## config.mk

```make
export PLATFORM = asap7
export DESIGN_NAME = sram_rw_sched
export DESIGN_NICKNAME = d
export VERILOG_FILES = /design/src/rtl/sram_rw_sched.sv
export SDC_FILE = /design/constraint.sdc
export NUM_CORES = 1
export LEC_CHECK = 0
export BUFFER_PORTS_ARGS = -buffer_cell BUFx2_ASAP7_75t_R
export CAP_MARGIN = 20
export CELL_PAD_IN_SITES_DETAIL_PLACEMENT = 1
export CELL_PAD_IN_SITES_GLOBAL_PLACEMENT = 2
export CORE_MARGIN = 2
export CORE_UTILIZATION = 10
export CORNER = BC
export DETAILED_ROUTE_END_ITERATION = 10
export PLACE_DENSITY = 0.88
export RECOVER_POWER = 50
export SLEW_MARGIN = 40
export SYNTH_ARGS = -nofsm -noshare
export SYNTH_HDL_FRONTEND = slang
export SYNTH_SLANG_ARGS = --single-unit
```

## constraint.sdc

```tcl
# times in ps, capacitances in fF
create_clock -name clock -period 165 [get_ports clock]
set_input_delay 0 -clock clock [delete_from_list [all_inputs] [get_ports clock]]
set_output_delay 0 -clock clock [all_outputs]
set_load 5 [all_outputs]
```

## src/rtl/sram_rw_sched.sv

```systemverilog
// ============================================================================
// sram_rw_sched
// ----------------------------------------------------------------------------
// Purpose:
//   Sequences one single-port, way-masked, set-associative SRAM that can do
//   either one read or one write per cycle, with 1-cycle read latency.
//   After reset it sweeps every set and writes zero to all ways. It then
//   arbitrates between a read-request port and a write-request port.
//   Writes have priority. A read that has been blocked for STARVE_MAX
//   consecutive cycles is forced through, so reads cannot starve.
//
// Optional feature (compile-time macro SRAM_RW_SCHED_HOLD_RDATA_EN):
//   When defined, io_rresp_data is held stable from one read response to the
//   next. When undefined, io_rresp_data passes sram_rresp_data straight
//   through and is meaningful only while io_rresp_valid is high.
//
// Ports:
//   clock, reset            rising-edge clock, asynchronous active-low reset
//   io_rreq_*               read request (valid/ready/setIdx)
//   io_rresp_*              read response (valid one cycle after accept)
//   io_wreq_*               write request (valid/ready/setIdx/data/waymask)
//   io_init_done            high once the zero-initialisation sweep is over
//   sram_rreq_*             read command towards the SRAM wrapper
//   sram_rresp_data         read data from the SRAM wrapper
//   sram_wreq_*             write command towards the SRAM wrapper
// Data packing: way w occupies bits [w*WIDTH +: WIDTH].
// ============================================================================
module sram_rw_sched #(
   parameter  int SETS       = 1024,
   parameter  int WAYS       = 8,
   parameter  int WIDTH      = 20,
   parameter  int STARVE_MAX = 4,
   localparam int IDXW       = $clog2(SETS),
   localparam int DW         = WAYS * WIDTH
) (
   input  logic            clock,
   input  logic            reset,
   input  logic            io_rreq_valid,
   output logic            io_rreq_ready,
   input  logic [IDXW-1:0] io_rreq_setIdx,
   output logic            io_rresp_valid,
   output logic [DW-1:0]   io_rresp_data,
   input  logic            io_wreq_valid,
   output logic            io_wreq_ready,
   input  logic [IDXW-1:0] io_wreq_setIdx,
   input  logic [DW-1:0]   io_wreq_data,
   input  logic [WAYS-1:0] io_wreq_waymask,
   output logic            io_init_done,
   output logic            sram_rreq_valid,
   output logic [IDXW-1:0] sram_rreq_setIdx,
   input  logic [DW-1:0]   sram_rresp_data,
   output logic            sram_wreq_valid,
   output logic [IDXW-1:0] sram_wreq_setIdx,
   output logic [DW-1:0]   sram_wreq_data,
   output logic [WAYS-1:0] sram_wreq_waymask
);

   localparam int CNTW = $clog2(STARVE_MAX + 1);

   localparam logic [0:0] ST_INIT = 1'b0;
   localparam logic [0:0] ST_RUN  = 1'b1;

   localparam logic [IDXW-1:0] LAST_SET  = IDXW'(SETS - 1);
   localparam logic [CNTW-1:0] STARVE_LIM = CNTW'(STARVE_MAX);

   logic [0:0]      state_q, state_d;
   logic [IDXW-1:0] init_ptr_q, init_ptr_d;
   logic [CNTW-1:0] starve_cnt_q, starve_cnt_d;
   logic            rresp_valid_q, rresp_valid_d;

   logic            force_rd;
   logic            rd_fire;
   logic            wr_fire;

   // Next-state and SRAM command generation. During the sweep the SRAM port
   // belongs to the initialiser and both requesters see ready low. In RUN the
   // SRAM index/data/mask follow the requesters; only the valids are gated by
   // the arbitration result, so at most one of them is ever high.
   always_comb begin
      state_d           = state_q;
      init_ptr_d        = init_ptr_q;
      starve_cnt_d      = starve_cnt_q;
      force_rd          = 1'b0;
      rd_fire           = 1'b0;
      wr_fire           = 1'b0;
      io_rreq_ready     = 1'b0;
      io_wreq_ready     = 1'b0;
      sram_rreq_valid   = 1'b0;
      sram_rreq_setIdx  = io_rreq_setIdx;
      sram_wreq_valid   = 1'b0;
      sram_wreq_setIdx  = io_wreq_setIdx;
      sram_wreq_data    = io_wreq_data;
      sram_wreq_waymask = io_wreq_waymask;

      case (state_q)
         ST_INIT: begin
            sram_wreq_valid   = 1'b1;
            sram_wreq_setIdx  = init_ptr_q;
            sram_wreq_data    = '0;
            sram_wreq_waymask = '1;
            init_ptr_d        = init_ptr_q + IDXW'(1);
            if (init_ptr_q == LAST_SET) begin
               state_d = ST_RUN;
            end
         end
         default: begin
            // A read that has waited STARVE_MAX cycles wins over any write.
            force_rd        = (starve_cnt_q == STARVE_LIM) && io_rreq_valid;
            io_wreq_ready   = ~force_rd;
            io_rreq_ready   = ~io_wreq_valid | force_rd;
            wr_fire         = io_wreq_valid & io_wreq_ready;
            rd_fire         = io_rreq_valid & io_rreq_ready;
            sram_wreq_valid = wr_fire;
            sram_rreq_valid = rd_fire;

            // Counts only cycles where a pending read actually lost to a write.
            if (rd_fire) begin
               starve_cnt_d = '0;
            end else if (io_rreq_valid && io_wreq_valid && (starve_cnt_q != STARVE_LIM)) begin
               starve_cnt_d = starve_cnt_q + CNTW'(1);
            end
         end
      endcase

      rresp_valid_d = rd_fire;
   end

   // State registers; reset restarts the sweep from set 0 at any time.
   always_ff @(posedge clock or negedge reset) begin
      if (!reset) begin
         state_q       <= ST_INIT;
         init_ptr_q    <= '0;
         starve_cnt_q  <= '0;
         rresp_valid_q <= 1'b0;
      end else begin
         state_q       <= state_d;
         init_ptr_q    <= init_ptr_d;
         starve_cnt_q  <= starve_cnt_d;
         rresp_valid_q <= rresp_valid_d;
      end
   end

   assign io_init_done   = (state_q == ST_RUN);
   assign io_rresp_valid = rresp_valid_q;

`ifdef SRAM_RW_SCHED_HOLD_RDATA_EN
   logic [DW-1:0] hold_q, hold_d;

   // Capture each response so the data stays put until the next one.
   always_comb begin
      hold_d        = rresp_valid_q ? sram_rresp_data : hold_q;
      io_rresp_data = rresp_valid_q ? sram_rresp_data : hold_q;
   end

   // Hold register for the last read response.
   always_ff @(posedge clock or negedge reset) begin
      if (!reset) begin
         hold_q <= '0;
      end else begin
         hold_q <= hold_d;
      end
   end
`else
   assign io_rresp_data = sram_rresp_data;
`endif

endmodule

```

==> results of run 1 <==
area by class of cell:
class	count	area, um^2
Tap cell	148	4.32
Timing Repair Buffer	404	40.1
Clock buffer	4	0.539
Tie cell	15	0.656
Sequential cell	15	5.69
Multi-Input combinational cell	227	22.0
Inverter	9	0.423
Fill cell	1969	331
cell usage after synthesis, drive strengths merged, types with 2 or more instances:
library cell / number
INV: 9
AND5: 2
OAI21: 6
OA21: 4
DFFASRHQN: 15
XOR2: 3
NAND2: 8
OR5: 2
OR3: 2
OR4: 2
AND2: 166
XNOR2: 7
AO21: 8
BUF: 193
NOR2: 4
OR2: 10
power groups by stage:
stage | combinational, mW | clock [mW] | sequential [mW]
2_1_floorplan | 0.229 | 0 | 0.0886
3_3_place_gp | 0.106 | 0 | 0.0886
3_5_place_dp | 0.107 | 0 | 0.0886
4_1_cts | 0.110 | 0.132 | 0.0863
5_1_grt | 0.116 | 0.135 | 0.0863
6_report | 0.111 | 0.130 | 0.0864
placed cells by master (no fill, tap or decap), types with 6 or more instances in the layout:
cell type and count:
BUFx2_ASAP7_75t_R 230, AND2x2_ASAP7_75t_R 155, BUFx6f_ASAP7_75t_R 79, BUFx3_ASAP7_75t_R 41, BUFx4f_ASAP7_75t_R 40, DFFASRHQNx1_ASAP7_75t_R 15
TIEHIx1_ASAP7_75t_R 15, BUFx12f_ASAP7_75t_R 13, AND2x4_ASAP7_75t_R 11, OR2x2_ASAP7_75t_R 10, INVx1_ASAP7_75t_R 8, AO21x1_ASAP7_75t_R 8
XNOR2x2_ASAP7_75t_R 7, OAI21x1_ASAP7_75t_R 6
what timing repair did:
action,CTS,global route
setup buffers,7,0
gates resized for setup,290,96
hold buffers,5,0
cloned,6,1
pin swaps,7,3
hold endpoints to repair,17,0
endpoints found under the setup margin,172,189
layer usage:
metal	vias to the layer above	part of all wire [%]	global-route usage, %
M1	1614	-	-
M2	2011	26	8.57
M3	530	32	8.63
M4	384	22	7.09
M5	138	16	4.83
M6	4	4.2	2.59
M7	-	0	0
sequential cells by signal, summed over array words and instances, names as in the netlist:
register	flops
starve_cnt_q	3
io_rresp_valid	1
io_init_done	1
init_ptr_q	10
worst min path at each step:
stage	from	endpoint	slack [ps]
after floorplan	reset	init_ptr_q[0]	-17
after global placement	sram_rresp_data[101]	io_rresp_data[101]	0.1
after detailed placement	sram_rresp_data[101]	io_rresp_data[101]	0.1
after CTS	sram_rresp_data[101]	io_rresp_data[101]	0.1
after global routing	sram_rresp_data[116]	io_rresp_data[116]	0.1
final	sram_rresp_data[32]	io_rresp_data[32]	0.1
stage by stage:
| step | power (mW) | utilization (%) | setup WS (ps) |
|---|---|---|---|
| finish | 0.327 | 18.2 | -15.5 |
| global route | 0.338 | 18.2 | -25.7 |
| CTS | 0.329 | 17.4 | -16.7 |
| detailed placement | 0.195 | 15.0 | -1.32 |
| global placement | 0.194 | 15.0 | -0.502 |
| floorplan | 0.318 | - | 0.420 |
cells by family (layout without fill, tap and decap cells):
kind of cell,count (synthesis),after routing
AOI/OAI and AO/OA,20,20
xor gates and xnor gates,10,10
buffers and inverters,202,417
DFF,15,15
other,1,15
and+or+nand+nor,197,197
worst register-to-register path, stage by stage, from the launching register on:
cell and delay [ps]:
DFFASRHQNx1_ASAP7_75t_R 48, INVx3_ASAP7_75t_R 15, OR5x2_ASAP7_75t_R 44, OR4x1_ASAP7_75t_R 28, XOR2x2_ASAP7_75t_R 24
==> tab_implementation.tex, run 1 <==
\begin{tabular}{lr}
\hline
Metric & Value \\
\hline
\multicolumn{2}{l}{\textbf{Yosys}} \\
Mean post-synth cell area & 0.0927 um\^{}2 \\
Leading area contributor after synthesis & AND2x2\_ASAP7\_75t\_R \\
Share of the synthesized area in compound gates (AO/OA/AOI/OAI) & $\sim$4.9\% \\
Post-synthesis sequential element count & 15 \\
Share of synthesized cell area in full adder, half adder and majority cells & 0\% \\
Count of different cell masters after synthesis & 22 \\
Top cells by area in the synthesized netlist & AND2x2\_ASAP7\_75t\_R 35\%, BUFx2\_ASAP7\_75t\_R 34\%, DFFASRHQNx1\_ASAP7\_75t\_R 14\% \\
Sequential-to-total area share from yosys stat & approximately 14\% \\
Dominant combinational cell family by area after synthesis & simple AND/OR/NAND/NOR gates \\
Xor and xnor fraction of the mapped netlist area & 3.89\% \\
Number of synthesis warnings & 1 \\
Synthesized instance count & 445 \\
Most frequently used flop master after synthesis & DFFASRHQNx1\_ASAP7\_75t\_R \\
Share of flip-flops with an asynchronous set or reset & between 90\% and 100\% \\
Area share of and/or/nand/nor cells after synthesis & a little over two fifths \\
Area fraction of the dominant cell type after synthesis & between 30\% and 40\% \\
Cell area after synthesis & roughly 41 um\^{}2 \\
\multicolumn{2}{l}{\textbf{Critical path}} \\
End of the critical path & sram\_wreq\_data[71] \\
Library cell appearing most often on the critical path & BUFx12f\_ASAP7\_75t\_R \\
Peak fanout along the critical path & 8 \\
Critical path buffer and inverter count & 4 \\
Data arrival, critical path & 180 ps \\
Critical path launch point type & flop \\
Slowest CP cell & DFFASRHQNx1\_ASAP7\_75t\_R \\
Required time of the worst setup path & 165 ps \\
Logic depth of the worst register-to-register path & 4 \\
Worst setup path startpoint & io\_init\_done \\
Max incr delay on CP & 48 ps \\
Nature of the critical path endpoint & output pin \\
Startpoint of the most critical register-to-register path & io\_init\_done \\
Endpoint of the worst-slack reg-to-reg timing path & init\_ptr\_q[7] \\
Critical Setup Path Class & flop to output pin \\
Setup slack, reg-to-reg & -7 ps \\
Gate family responsible for the most delay along the worst path & buffers and inverters \\
Number of logic stages on the critical path including buffering & 5 \\
Cells along the critical path & INVx3 > BUFx12f > BUFx12f > AND2x2 > BUFx4f \\
\multicolumn{2}{l}{\textbf{Layout}} \\
Ratio of cells with drive above 1 in the final layout & roughly 90\% \\
Total non-filler cell area in the finished layout & 73.7 um\^{}2 \\
ANT cells & 0 \\
Layout area overhead & 78.6\% \\
Layout Cells excl Fill & 822 \\
Net total in the final layout & roughly 1000 \\
\multicolumn{2}{l}{\textbf{Placed design}} \\
DPL Wire Length & $\sim$2.8 mm \\
RD Place Congestion & a little under 0.6 \\
Total placed instance area & a little over 60 um\^{}2 \\
Quantity of I/O buffers inserted on ports & between 300 and 400 \\
Number of cells in the design after placement & between 700 and 800 \\
\multicolumn{2}{l}{\textbf{Timing}} \\
Final-report hold violation count & 0 \\
Worst-case hold slack & about 0.10 ps \\
Final min period & roughly 180 ps \\
Post-route clock skew & between 1.5 and 2 ps \\
Slew at the pin with the worst max-slew slack & about 53 ps \\
Setup violation total in the final timing report & around 170 \\
Headroom to the max-slew limit & 83.5\% \\
Peak clock frequency supported by timing & 5540 MHz \\
Setup slack after layout & -15.5 ps \\
Total Neg Setup Slack & -1923 ps \\
Post-route clock period utilization & 109\% \\
RSZ-0062 raised after global routing & yes \\
Slew Viols, Final & 0 \\
\multicolumn{2}{l}{\textbf{Pwr}} \\
Sequential Power Share & between 20\% and 30\% \\
Sw Pwr & 0.0819 mW \\
Peak supply drop & roughly 4000 uV \\
Combinational power share & about 34\% \\
Pwr per Cell Area & 4440 nW/um\^{}2 \\
Switching part of the total & 25.0\% \\
Leakage & approximately 66 nW \\
Clock power share & 39.8\% \\
Cell-internal power & 0.245 mW \\
\multicolumn{2}{l}{\textbf{Die}} \\
Die area & between 500 and 600 um\^{}2 \\
Num rows & 74 \\
Horizontal extent of the die & $\sim$24 um \\
Die height & 24.3 um \\
Core Region & approximately 400 um\^{}2 \\
Initial standard-cell utilization of the core & around a tenth \\
Top-Level Pins & roughly 710 \\
\multicolumn{2}{l}{\textbf{GRT}} \\
Residual overflow from global routing & 0 \\
First-pass GRT wire length & between 4 and 5 mm \\
Number of global-route vias before repair & a little under 5000 \\
Maximum number of pins on one net before global-route repair & 22 \\
Aggregate global-route resource usage & between 5 and 6\% \\
\multicolumn{2}{l}{\textbf{Routing}} \\
Drt via density & 5.69 \\
M3 wire length & $\sim$1.0 mm \\
Number of remaining DRC errors & 0 \\
Total via count in the routed design & roughly 4700 \\
Total length of routed M4 wires & between 700 and 800 um \\
Routed length per placed instance & between 3 and 4 um \\
First-pass DRT Iterations & 4 \\
Antenna violation net count after detailed routing & 0 \\
Initial DRC Count & 51 \\
Total Wirelength & $\sim$3.2 mm \\
Sum of routed wire segments on M2 & 820 um \\
\multicolumn{2}{l}{\textbf{Clocking}} \\
Num CTS Buffers & 3 \\
Clock sink total & 15 \\
Clock Pin Slew Worst Setup and Hold Paths & around 14 ps \\
Maximum level of the CTS H-tree & 1 \\
Number of buffers between clock root and the deepest sink & 2 \\
Buffer cell driving the clock tree root & BUFx4\_ASAP7\_75t\_R \\
CTS tree & built \\
Clock network latency to the later pin of the worst-skew pair & around 37 ps \\
\multicolumn{2}{l}{\textbf{Run status}} \\
Failing checks & negative setup slack \\
Run status & complete, but fails checks \\
\multicolumn{2}{l}{\textbf{Min path}} \\
Hold-critical path depth & 0 \\
Path class of the lowest-slack min-delay path & input pin to output pin \\
\multicolumn{2}{l}{\textbf{Job}} \\
Max-cap viol count & 0 \\
\hline
\end{tabular}
Note: power is estimated with default switching activity, not from simulation.
==> inputs of run 2 (changes only) <==
--- a/config.mk
+++ b/config.mk
@@ -9,11 +9,11 @@
 export CAP_MARGIN = 20
 export CELL_PAD_IN_SITES_DETAIL_PLACEMENT = 1
 export CELL_PAD_IN_SITES_GLOBAL_PLACEMENT = 2
-export CORE_MARGIN = 2
-export CORE_UTILIZATION = 10
+export CORE_AREA = 1 1 23.3 23.5
 export CORNER = BC
 export DETAILED_ROUTE_END_ITERATION = 10
-export PLACE_DENSITY = 0.88
+export DIE_AREA = 0 0 24.3 24.5
+export PLACE_DENSITY = 0.85
 export RECOVER_POWER = 50
 export SLEW_MARGIN = 40
 export SYNTH_ARGS = -nofsm -noshare
==> run 2 against run 1 <==
The run still ends with negative setup slack unresolved. Sequential power about the same. Routed wire length decreased by 20%. Sequential cell count unchanged.
==> tab_implementation.tex, run 2 (synthesis results as in run 1) <==
\begin{tabular}{lr}
\hline
Metric & Value \\
\hline
\multicolumn{2}{l}{\textbf{Die}} \\
Top-Level Pins & 706 (unchanged) \\
Die height & 24.5 um (was 24.3 um) \\
Core Region & 499 um\^{}2 (was 405 um\^{}2) \\
Initial standard-cell utilization of the core & 8.27\% (was 10.2\%) \\
Num rows & 83 (was 74) \\
Horizontal extent of the die & 24.3 um (about the same) \\
Die area & 595 um\^{}2 (was 591 um\^{}2) \\
\multicolumn{2}{l}{\textbf{Placed design}} \\
DPL Wire Length & 2.17 mm (was 2.81 mm) \\
RD Place Congestion & 0.576 (was 0.581) \\
Quantity of I/O buffers inserted on ports & 365 (unchanged) \\
\multicolumn{2}{l}{\textbf{GRT}} \\
M3 Resource Use GR & 6.01\% (was 8.63\%) \\
Residual overflow from global routing & 0 (unchanged) \\
First-pass GRT wire length & 3.22 mm (was 4.03 mm) \\
Layer with the highest usage after global routing & M2 (was M3) \\
Maximum number of pins on one net before global-route repair & 58 (was 22) \\
M2 GRT Util & 7.43\% (was 8.57\%) \\
Aggregate global-route resource usage & 4.64\% (was 5.99\%) \\
M4 Usage GRT & 4.14\% (was 7.09\%) \\
Number of global-route vias before repair & 4849 (was 4971) \\
\multicolumn{2}{l}{\textbf{Run status}} \\
Failing checks & negative setup slack (unchanged) \\
Run status & complete, but fails checks (unchanged) \\
\multicolumn{2}{l}{\textbf{Pwr}} \\
Pwr per Cell Area & 4670 nW/um\^{}2 (was 4440 nW/um\^{}2) \\
Combinational power share & 32.9\% (was 33.8\%) \\
Peak supply drop & 3070 uV (was 4040 uV) \\
Sequential Power Share & 25.7\% (was 26.4\%) \\
Clock power share & 41.4\% (was 39.8\%) \\
Sw Pwr & 0.0894 mW (was 0.0819 mW) \\
Cell-internal power & 0.248 mW (was 0.245 mW) \\
Switching part of the total & 26.5\% (was 25.0\%) \\
Leakage & 61.9 nW (was 66.4 nW) \\
Design Power & 0.337 mW (was 0.327 mW) \\
\multicolumn{2}{l}{\textbf{Clocking}} \\
CTS tree & built (unchanged) \\
Buffer cell driving the clock tree root & BUFx8\_ASAP7\_75t\_R (was BUFx4\_ASAP7\_75t\_R) \\
Clock sink total & 15 (unchanged) \\
Maximum level of the CTS H-tree & 1 (unchanged) \\
Clock Pin Slew Worst Setup and Hold Paths & 11 ps (was 14 ps) \\
Number of buffers between clock root and the deepest sink & 2 (unchanged) \\
Num CTS Buffers & 3 (unchanged) \\
Clock network latency to the later pin of the worst-skew pair & 34 ps (was 37 ps) \\
\multicolumn{2}{l}{\textbf{Layout}} \\
Layout area overhead & 75.0\% (was 78.6\%) \\
Count of filler cells inserted in the layout & 2271 (was 1969) \\
Net total in the final layout & 1034 (was 1027) \\
Largest register by flop count & init\_ptr\_q (unchanged) \\
Most frequent standard cell in the layout excluding fill and tap cells & BUFx2\_ASAP7\_75t\_R (unchanged) \\
ANT cells & 0 (unchanged) \\
Ratio of cells with drive above 1 in the final layout & 89.9\% (about the same) \\
Largest registers & init\_ptr\_q: 10 flops, starve\_cnt\_q: 3 flops (unchanged) \\
Largest register FFs & 10 (unchanged) \\
Commonest cells after routing, fill and taps aside & 271 x BUFx2\_ASAP7\_75t\_R, 149 x AND2x2\_ASAP7\_75t\_R, 64 x BUFx3\_ASAP7\_75t\_R (was 230 x BUFx2\_ASAP7\_75t\_R, 155 x AND2x2\_ASAP7\_75t\_R, 79 x BUFx6f\_ASAP7\_75t\_R) \\
\multicolumn{2}{l}{\textbf{Timing}} \\
Slew Viols, Final & 0 (unchanged) \\
Setup slack after layout & -27.4 ps (was -15.5 ps) \\
Setup violation total in the final timing report & 181 (was 173) \\
Post-route clock period utilization & 117\% (was 109\%) \\
Headroom to the max-slew limit & 83.7\% (was 83.5\%) \\
Slew at the pin with the worst max-slew slack & 52.1 ps (was 52.9 ps) \\
Post-route clock skew & 1.46 ps (was 1.80 ps) \\
Worst-case hold slack & 0.0999 ps (was 0.100 ps) \\
Final-report hold violation count & 0 (unchanged) \\
Peak clock frequency supported by timing & 5200 MHz (was 5540 MHz) \\
RSZ-0062 raised after global routing & yes (unchanged) \\
Final min period & 192 ps (was 180 ps) \\
\multicolumn{2}{l}{\textbf{Routing}} \\
Antenna violation net count after detailed routing & 0 (unchanged) \\
Initial DRC Count & 71 (was 51) \\
Number of remaining DRC errors & 0 (unchanged) \\
Total Wirelength & 2.56 mm (was 3.19 mm) \\
Total via count in the routed design & 4659 (was 4681) \\
Routed length per placed instance & 3.02 um (was 3.88 um) \\
Total length of routed M4 wires & 473 um (was 716 um) \\
Sum of routed wire segments on M2 & 745 um (was 820 um) \\
M3 wire length & 750 um (was 1.01 mm) \\
Drt via density & 5.50 (was 5.69) \\
First-pass DRT Iterations & 2 (was 4) \\
\multicolumn{2}{l}{\textbf{Min path}} \\
Path class of the lowest-slack min-delay path & input pin to output pin (unchanged) \\
\multicolumn{2}{l}{\textbf{Critical path}} \\
Nature of the critical path endpoint & output pin (unchanged) \\
Required time of the worst setup path & 165 ps (about the same) \\
Data arrival, critical path & 192 ps (was 180 ps) \\
Critical Setup Path Class & flop to output pin (unchanged) \\
Peak fanout along the critical path & 29 (was 8) \\
Critical path launch point type & flop (unchanged) \\
\multicolumn{2}{l}{\textbf{Job}} \\
Max-cap viol count & 0 (unchanged) \\
\hline
\end{tabular}
## run 2: worst paths after layout
path,startpoint,endpoint,slack [ps],depth (start not counted)
min in group asynchronous,reset,starve_cnt_q[2],7,4
setup reg to reg,io_init_done,init_ptr_q[6],-26,6
setup / recovery,io_init_done,sram_wreq_data[67],-27,6
max in group asynchronous,reset,init_ptr_q[5],147,4
hold reg to reg,starve_cnt_q[2],starve_cnt_q[2],55,2
hold / removal,sram_rresp_data[25],io_rresp_data[25],0.1,0
## run 2: critical path, stage by stage, from the launching register on
cell and delay, ps:
DFFASRHQNx1_ASAP7_75t_R 48, INVx3_ASAP7_75t_R 10, BUFx12f_ASAP7_75t_R 14, BUFx6f_ASAP7_75t_R 15
BUFx24_ASAP7_75t_R 21, AND2x2_ASAP7_75t_R 21, BUFx2_ASAP7_75t_R 19
## run 2: timing repair
| item | in CTS | in global routing |
|---|---|---|
| cloned | 7 | 5 |
| hold buffers | 5 | 0 |
| setup buffers | 10 | 5 |
| hold endpoints to repair | 17 | 0 |
| resized for setup | 164 | 82 |
| pin swaps | 3 | 7 |
| setup endpoints to repair | 150 | 182 |
## run 2: final cells by class
cell class	count	area, um^2	share of cell area (%)
well taps	166	4.84	6.70
inverters	9	0.423	0.586
multi-input cells	227	22.3	30.8
repair buffers	411	37.7	52.2
clock buffers	3	0.525	0.727
flip-flops and latches	15	5.69	7.88
tie cells	15	0.656	0.909
clock inverters	1	0.0875	0.121
## run 2: metrics by stage
stage | TNS (ps) | setup WS, ps | area (um^2) | utilization, % | cells
2_1_floorplan | 0 | 0.420 | 41.9 | - | 459
3_3_place_gp | -5.90 | -3.49 | 61.3 | 12.3 | 814
3_5_place_dp | -10.2 | -5.17 | 61.3 | 12.3 | 814
4_1_cts | -2728 | -26.0 | 68.7 | 13.8 | 839
5_1_grt | -4601 | -36.2 | 72.2 | 14.5 | 847
6_report | -3318 | -27.4 | 72.2 | 14.5 | 847
## run 2: layer usage
metal,vias up,part of all wire (%)
M1,1628,-
M2,1953,29
M3,509,29
M4,361,18
M5,190,17
M6,18,6.5
M7,-,0.078
## run 2: power by group through the flow
stage / Sequential (mW) / Combinational [mW] / Clock (mW)
2_1_floorplan: 0.0886 / 0.229 / 0
3_3_place_gp: 0.0886 / 0.106 / 0
3_5_place_dp: 0.0886 / 0.106 / 0
4_1_cts: 0.0867 / 0.111 / 0.143
5_1_grt: 0.0866 / 0.117 / 0.148
6_report: 0.0866 / 0.111 / 0.140
==> inputs of run 3 (changes only) <==
--- a/config.mk
+++ b/config.mk
@@ -5,6 +5,7 @@
 export SDC_FILE = /design/constraint.sdc
 export NUM_CORES = 1
 export LEC_CHECK = 0
+export ABC_CLOCK_PERIOD_IN_PS = 250
 export BUFFER_PORTS_ARGS = -buffer_cell BUFx2_ASAP7_75t_R
 export CAP_MARGIN = 20
 export CELL_PAD_IN_SITES_DETAIL_PLACEMENT = 1
@@ -13,7 +14,7 @@
 export CORNER = BC
 export DETAILED_ROUTE_END_ITERATION = 10
 export DIE_AREA = 0 0 24.3 24.5
-export PLACE_DENSITY = 0.85
+export PLACE_DENSITY = 0.83
 export RECOVER_POWER = 50
 export SLEW_MARGIN = 40
 export SYNTH_ARGS = -nofsm -noshare
==> constraint.sdc (replaced) <==
# times in ps, capacitances in fF
create_clock -name clock -period 250 [get_ports clock]
set_input_delay 0 -clock clock [delete_from_list [all_inputs] [get_ports clock]]
set_output_delay 0 -clock clock [all_outputs]
set_load 5 [all_outputs]
==> run 3 against run 2 <==
The flow now finishes without violations. Critical path depth decreased by 2. Hold slack barely moved. Via count fell by 3.0%. Clock power decreased by 19%. Combinational power is 35% lower. Die area unchanged. Non-clock buffer count is 35 lower. Final cell count down 4.1%. Worst setup slack better by 57 ps. First-iteration DRC count is 55% lower. Core utilization fell by 2.3 points. Global-route usage shrank 0.18 points. Critical path type unchanged. Largest power group unchanged.
==> tab_implementation.tex, run 3 (synthesis results as in run 1) <==
\begin{tabular}{lr}
\hline
Metric & Value \\
\hline
\multicolumn{2}{l}{\textbf{Clocking}} \\
Post-CTS Hold Buffers & 6 (was 5) \\
Buffers inserted during post-CTS setup optimization & 0 (was 10) \\
Clock Pin Slew Worst Setup and Hold Paths & 10 ps (was 11 ps) \\
Maximum level of the CTS H-tree & 1 (unchanged) \\
Clock sink total & 15 (unchanged) \\
Num CTS Buffers & 3 (unchanged) \\
CTS-repair resized insts & 0 (was 164) \\
Number of buffers between clock root and the deepest sink & 2 (unchanged) \\
CTS tree & built (unchanged) \\
Clock network latency to the later pin of the worst-skew pair & 33 ps (was 34 ps) \\
Buffer cell driving the clock tree root & BUFx8\_ASAP7\_75t\_R (unchanged) \\
\multicolumn{2}{l}{\textbf{GRT}} \\
Maximum number of pins on one net before global-route repair & 64 (was 58) \\
First-pass GRT wire length & 3.10 mm (was 3.22 mm) \\
Number of global-route vias before repair & 4432 (was 4849) \\
Aggregate global-route resource usage & 4.46\% (was 4.64\%) \\
Residual overflow from global routing & 0 (unchanged) \\
\multicolumn{2}{l}{\textbf{Pwr}} \\
Pwr per Cell Area & 4000 nW/um\^{}2 (was 4670 nW/um\^{}2) \\
Peak supply drop & 2780 uV (was 3070 uV) \\
Leakage & 43.2 nW (was 61.9 nW) \\
Design Power & 0.244 mW (was 0.337 mW) \\
\multicolumn{2}{l}{\textbf{Die}} \\
Initial standard-cell utilization of the core & 8.27\% (unchanged) \\
Die height & 24.5 um (unchanged) \\
Die area & 595 um\^{}2 (unchanged) \\
Core Region & 499 um\^{}2 (unchanged) \\
Num rows & 83 (unchanged) \\
Horizontal extent of the die & 24.3 um (unchanged) \\
Top-Level Pins & 706 (unchanged) \\
\multicolumn{2}{l}{\textbf{Timing}} \\
Headroom to the max-slew limit & 60.5\% (was 83.7\%) \\
Post-route clock period utilization & 88.3\% \\
Slew Viols, Final & 0 (unchanged) \\
Peak clock frequency supported by timing & 4530 MHz \\
Setup violation total in the final timing report & 0 (was 181) \\
RSZ-0062 raised after global routing & no (was yes) \\
Total Neg Setup Slack & 0 ps (was -3318 ps) \\
Final-report hold violation count & 0 (unchanged) \\
Slew at the pin with the worst max-slew slack & 126 ps (was 52.1 ps) \\
Post-route clock skew & 1.04 ps (was 1.46 ps) \\
Final min period & roughly 220 ps \\
\multicolumn{2}{l}{\textbf{Layout}} \\
Largest registers & init\_ptr\_q: 10 flops, starve\_cnt\_q: 3 flops (unchanged) \\
Ratio of cells with drive above 1 in the final layout & 88.5\% (was 89.9\%) \\
ANT cells & 0 (unchanged) \\
Largest register FFs & 10 (unchanged) \\
Layout area overhead & 47.7\% (was 75.0\%) \\
Count of filler cells inserted in the layout & 2295 (was 2271) \\
Commonest cells after routing, fill and taps aside & 372 x BUFx2\_ASAP7\_75t\_R, 166 x AND2x2\_ASAP7\_75t\_R, 15 x DFFASRHQNx1\_ASAP7\_75t\_R, 15 x TIEHIx1\_ASAP7\_75t\_R, 10 x OR2x2\_ASAP7\_75t\_R (was 271 x BUFx2\_ASAP7\_75t\_R, 149 x AND2x2\_ASAP7\_75t\_R, 64 x BUFx3\_ASAP7\_75t\_R) \\
Net total in the final layout & 999 (was 1034) \\
Total non-filler cell area in the finished layout & 60.9 um\^{}2 (was 72.2 um\^{}2) \\
Most frequent standard cell in the layout excluding fill and tap cells & BUFx2\_ASAP7\_75t\_R (unchanged) \\
Largest register by flop count & init\_ptr\_q (unchanged) \\
\multicolumn{2}{l}{\textbf{Placed design}} \\
Quantity of I/O buffers inserted on ports & 365 (unchanged) \\
DPL Wire Length & 2.20 mm (was 2.17 mm) \\
RD Place Congestion & 0.576 (about the same) \\
Total placed instance area & 59.7 um\^{}2 (was 61.3 um\^{}2) \\
\multicolumn{2}{l}{\textbf{Routing}} \\
Antenna violation net count after detailed routing & 0 (unchanged) \\
Number of remaining DRC errors & 0 (unchanged) \\
Total via count in the routed design & 4520 (was 4659) \\
First-pass DRT Iterations & 3 (was 2) \\
Drt via density & 5.57 (was 5.50) \\
Initial DRC Count & 32 (was 71) \\
Routed length per placed instance & 2.99 um (was 3.02 um) \\
Total Wirelength & 2.43 mm (was 2.56 mm) \\
\multicolumn{2}{l}{\textbf{Critical path}} \\
Logic depth of the worst register-to-register path & 6 (unchanged) \\
Data arrival, critical path & 221 ps (was 192 ps) \\
Peak fanout along the critical path & 63 (was 29) \\
Nature of the critical path endpoint & output pin (unchanged) \\
Critical path launch point type & flop (unchanged) \\
Required time of the worst setup path & 250 ps (was 165 ps) \\
Critical Setup Path Class & flop to output pin (unchanged) \\
\multicolumn{2}{l}{\textbf{Job}} \\
Max-cap viol count & 0 (unchanged) \\
\multicolumn{2}{l}{\textbf{Min path}} \\
Hold-critical path depth & 0 (unchanged) \\
Path class of the lowest-slack min-delay path & input pin to output pin (unchanged) \\
\multicolumn{2}{l}{\textbf{Run status}} \\
Run status & finished, final reports clean (was complete, but fails checks) \\
\hline
\end{tabular}
run 3: worst max-delay path, cell delays in order (launching register included):
cell and delay [ps]:
DFFASRHQNx1_ASAP7_75t_R 47, INVx3_ASAP7_75t_R 19, BUFx3_ASAP7_75t_R 37, AND2x2_ASAP7_75t_R 37
BUFx2_ASAP7_75t_R 20
run 3: cell type report:
class / count / area [um^2] / area share [%]
Sequential cell: 15 / 5.69 / 9.33
Tap cell: 166 / 4.84 / 7.95
Timing Repair Buffer: 376 / 27.5 / 45.2
Tie cell: 15 / 0.656 / 1.08
Inverter: 9 / 0.423 / 0.694
Multi-Input combinational cell: 227 / 21.0 / 34.5
Clock buffer: 4 / 0.758 / 1.24
run 3: final timing paths:
path,start,slack (ps),end
worst min register to register,init_ptr_q[7],55,init_ptr_q[7]
worst max register to register,io_init_done,56,starve_cnt_q[2]
max in group asynchronous,reset,232,init_ptr_q[0]
worst max-delay path,io_init_done,29,sram_wreq_data[27]
min in group asynchronous,reset,7,init_ptr_q[4]
worst min-delay path,sram_rresp_data[126],0.1,io_rresp_data[126]
run 3: metal layers:
metal	vias up	global-route usage, %	routed length [um]
M1	1558	-	-
M2	1940	8.46	804
M6	2	3.05	154
M3	503	6.23	719
M4	349	2.93	390
M7	-	0	0
M5	168	3.18	358
run 3: power breakdown:
part / switching [mW] / internal (mW)
Clock: 0.0332 / 0.0810
Sequential: 0 / 0.0573
Combinational: 0.0227 / 0.0494
run 3: stage by stage:
stage / hold slack (ps) / instances / setup slack [ps] / utilization [%]
3_3_place_gp: 0.103 / 802 / 59.5 / 12.0
3_5_place_dp: 0.103 / 802 / 60.5 / 12.0
5_1_grt: 0.110 / 812 / 9.80 / 12.2
6_report: 0.100 / 812 / 29.2 / 12.2
4_1_cts: 0.103 / 812 / 24.0 / 12.2
2_1_floorplan: -16.9 / 459 / 75.9 / -
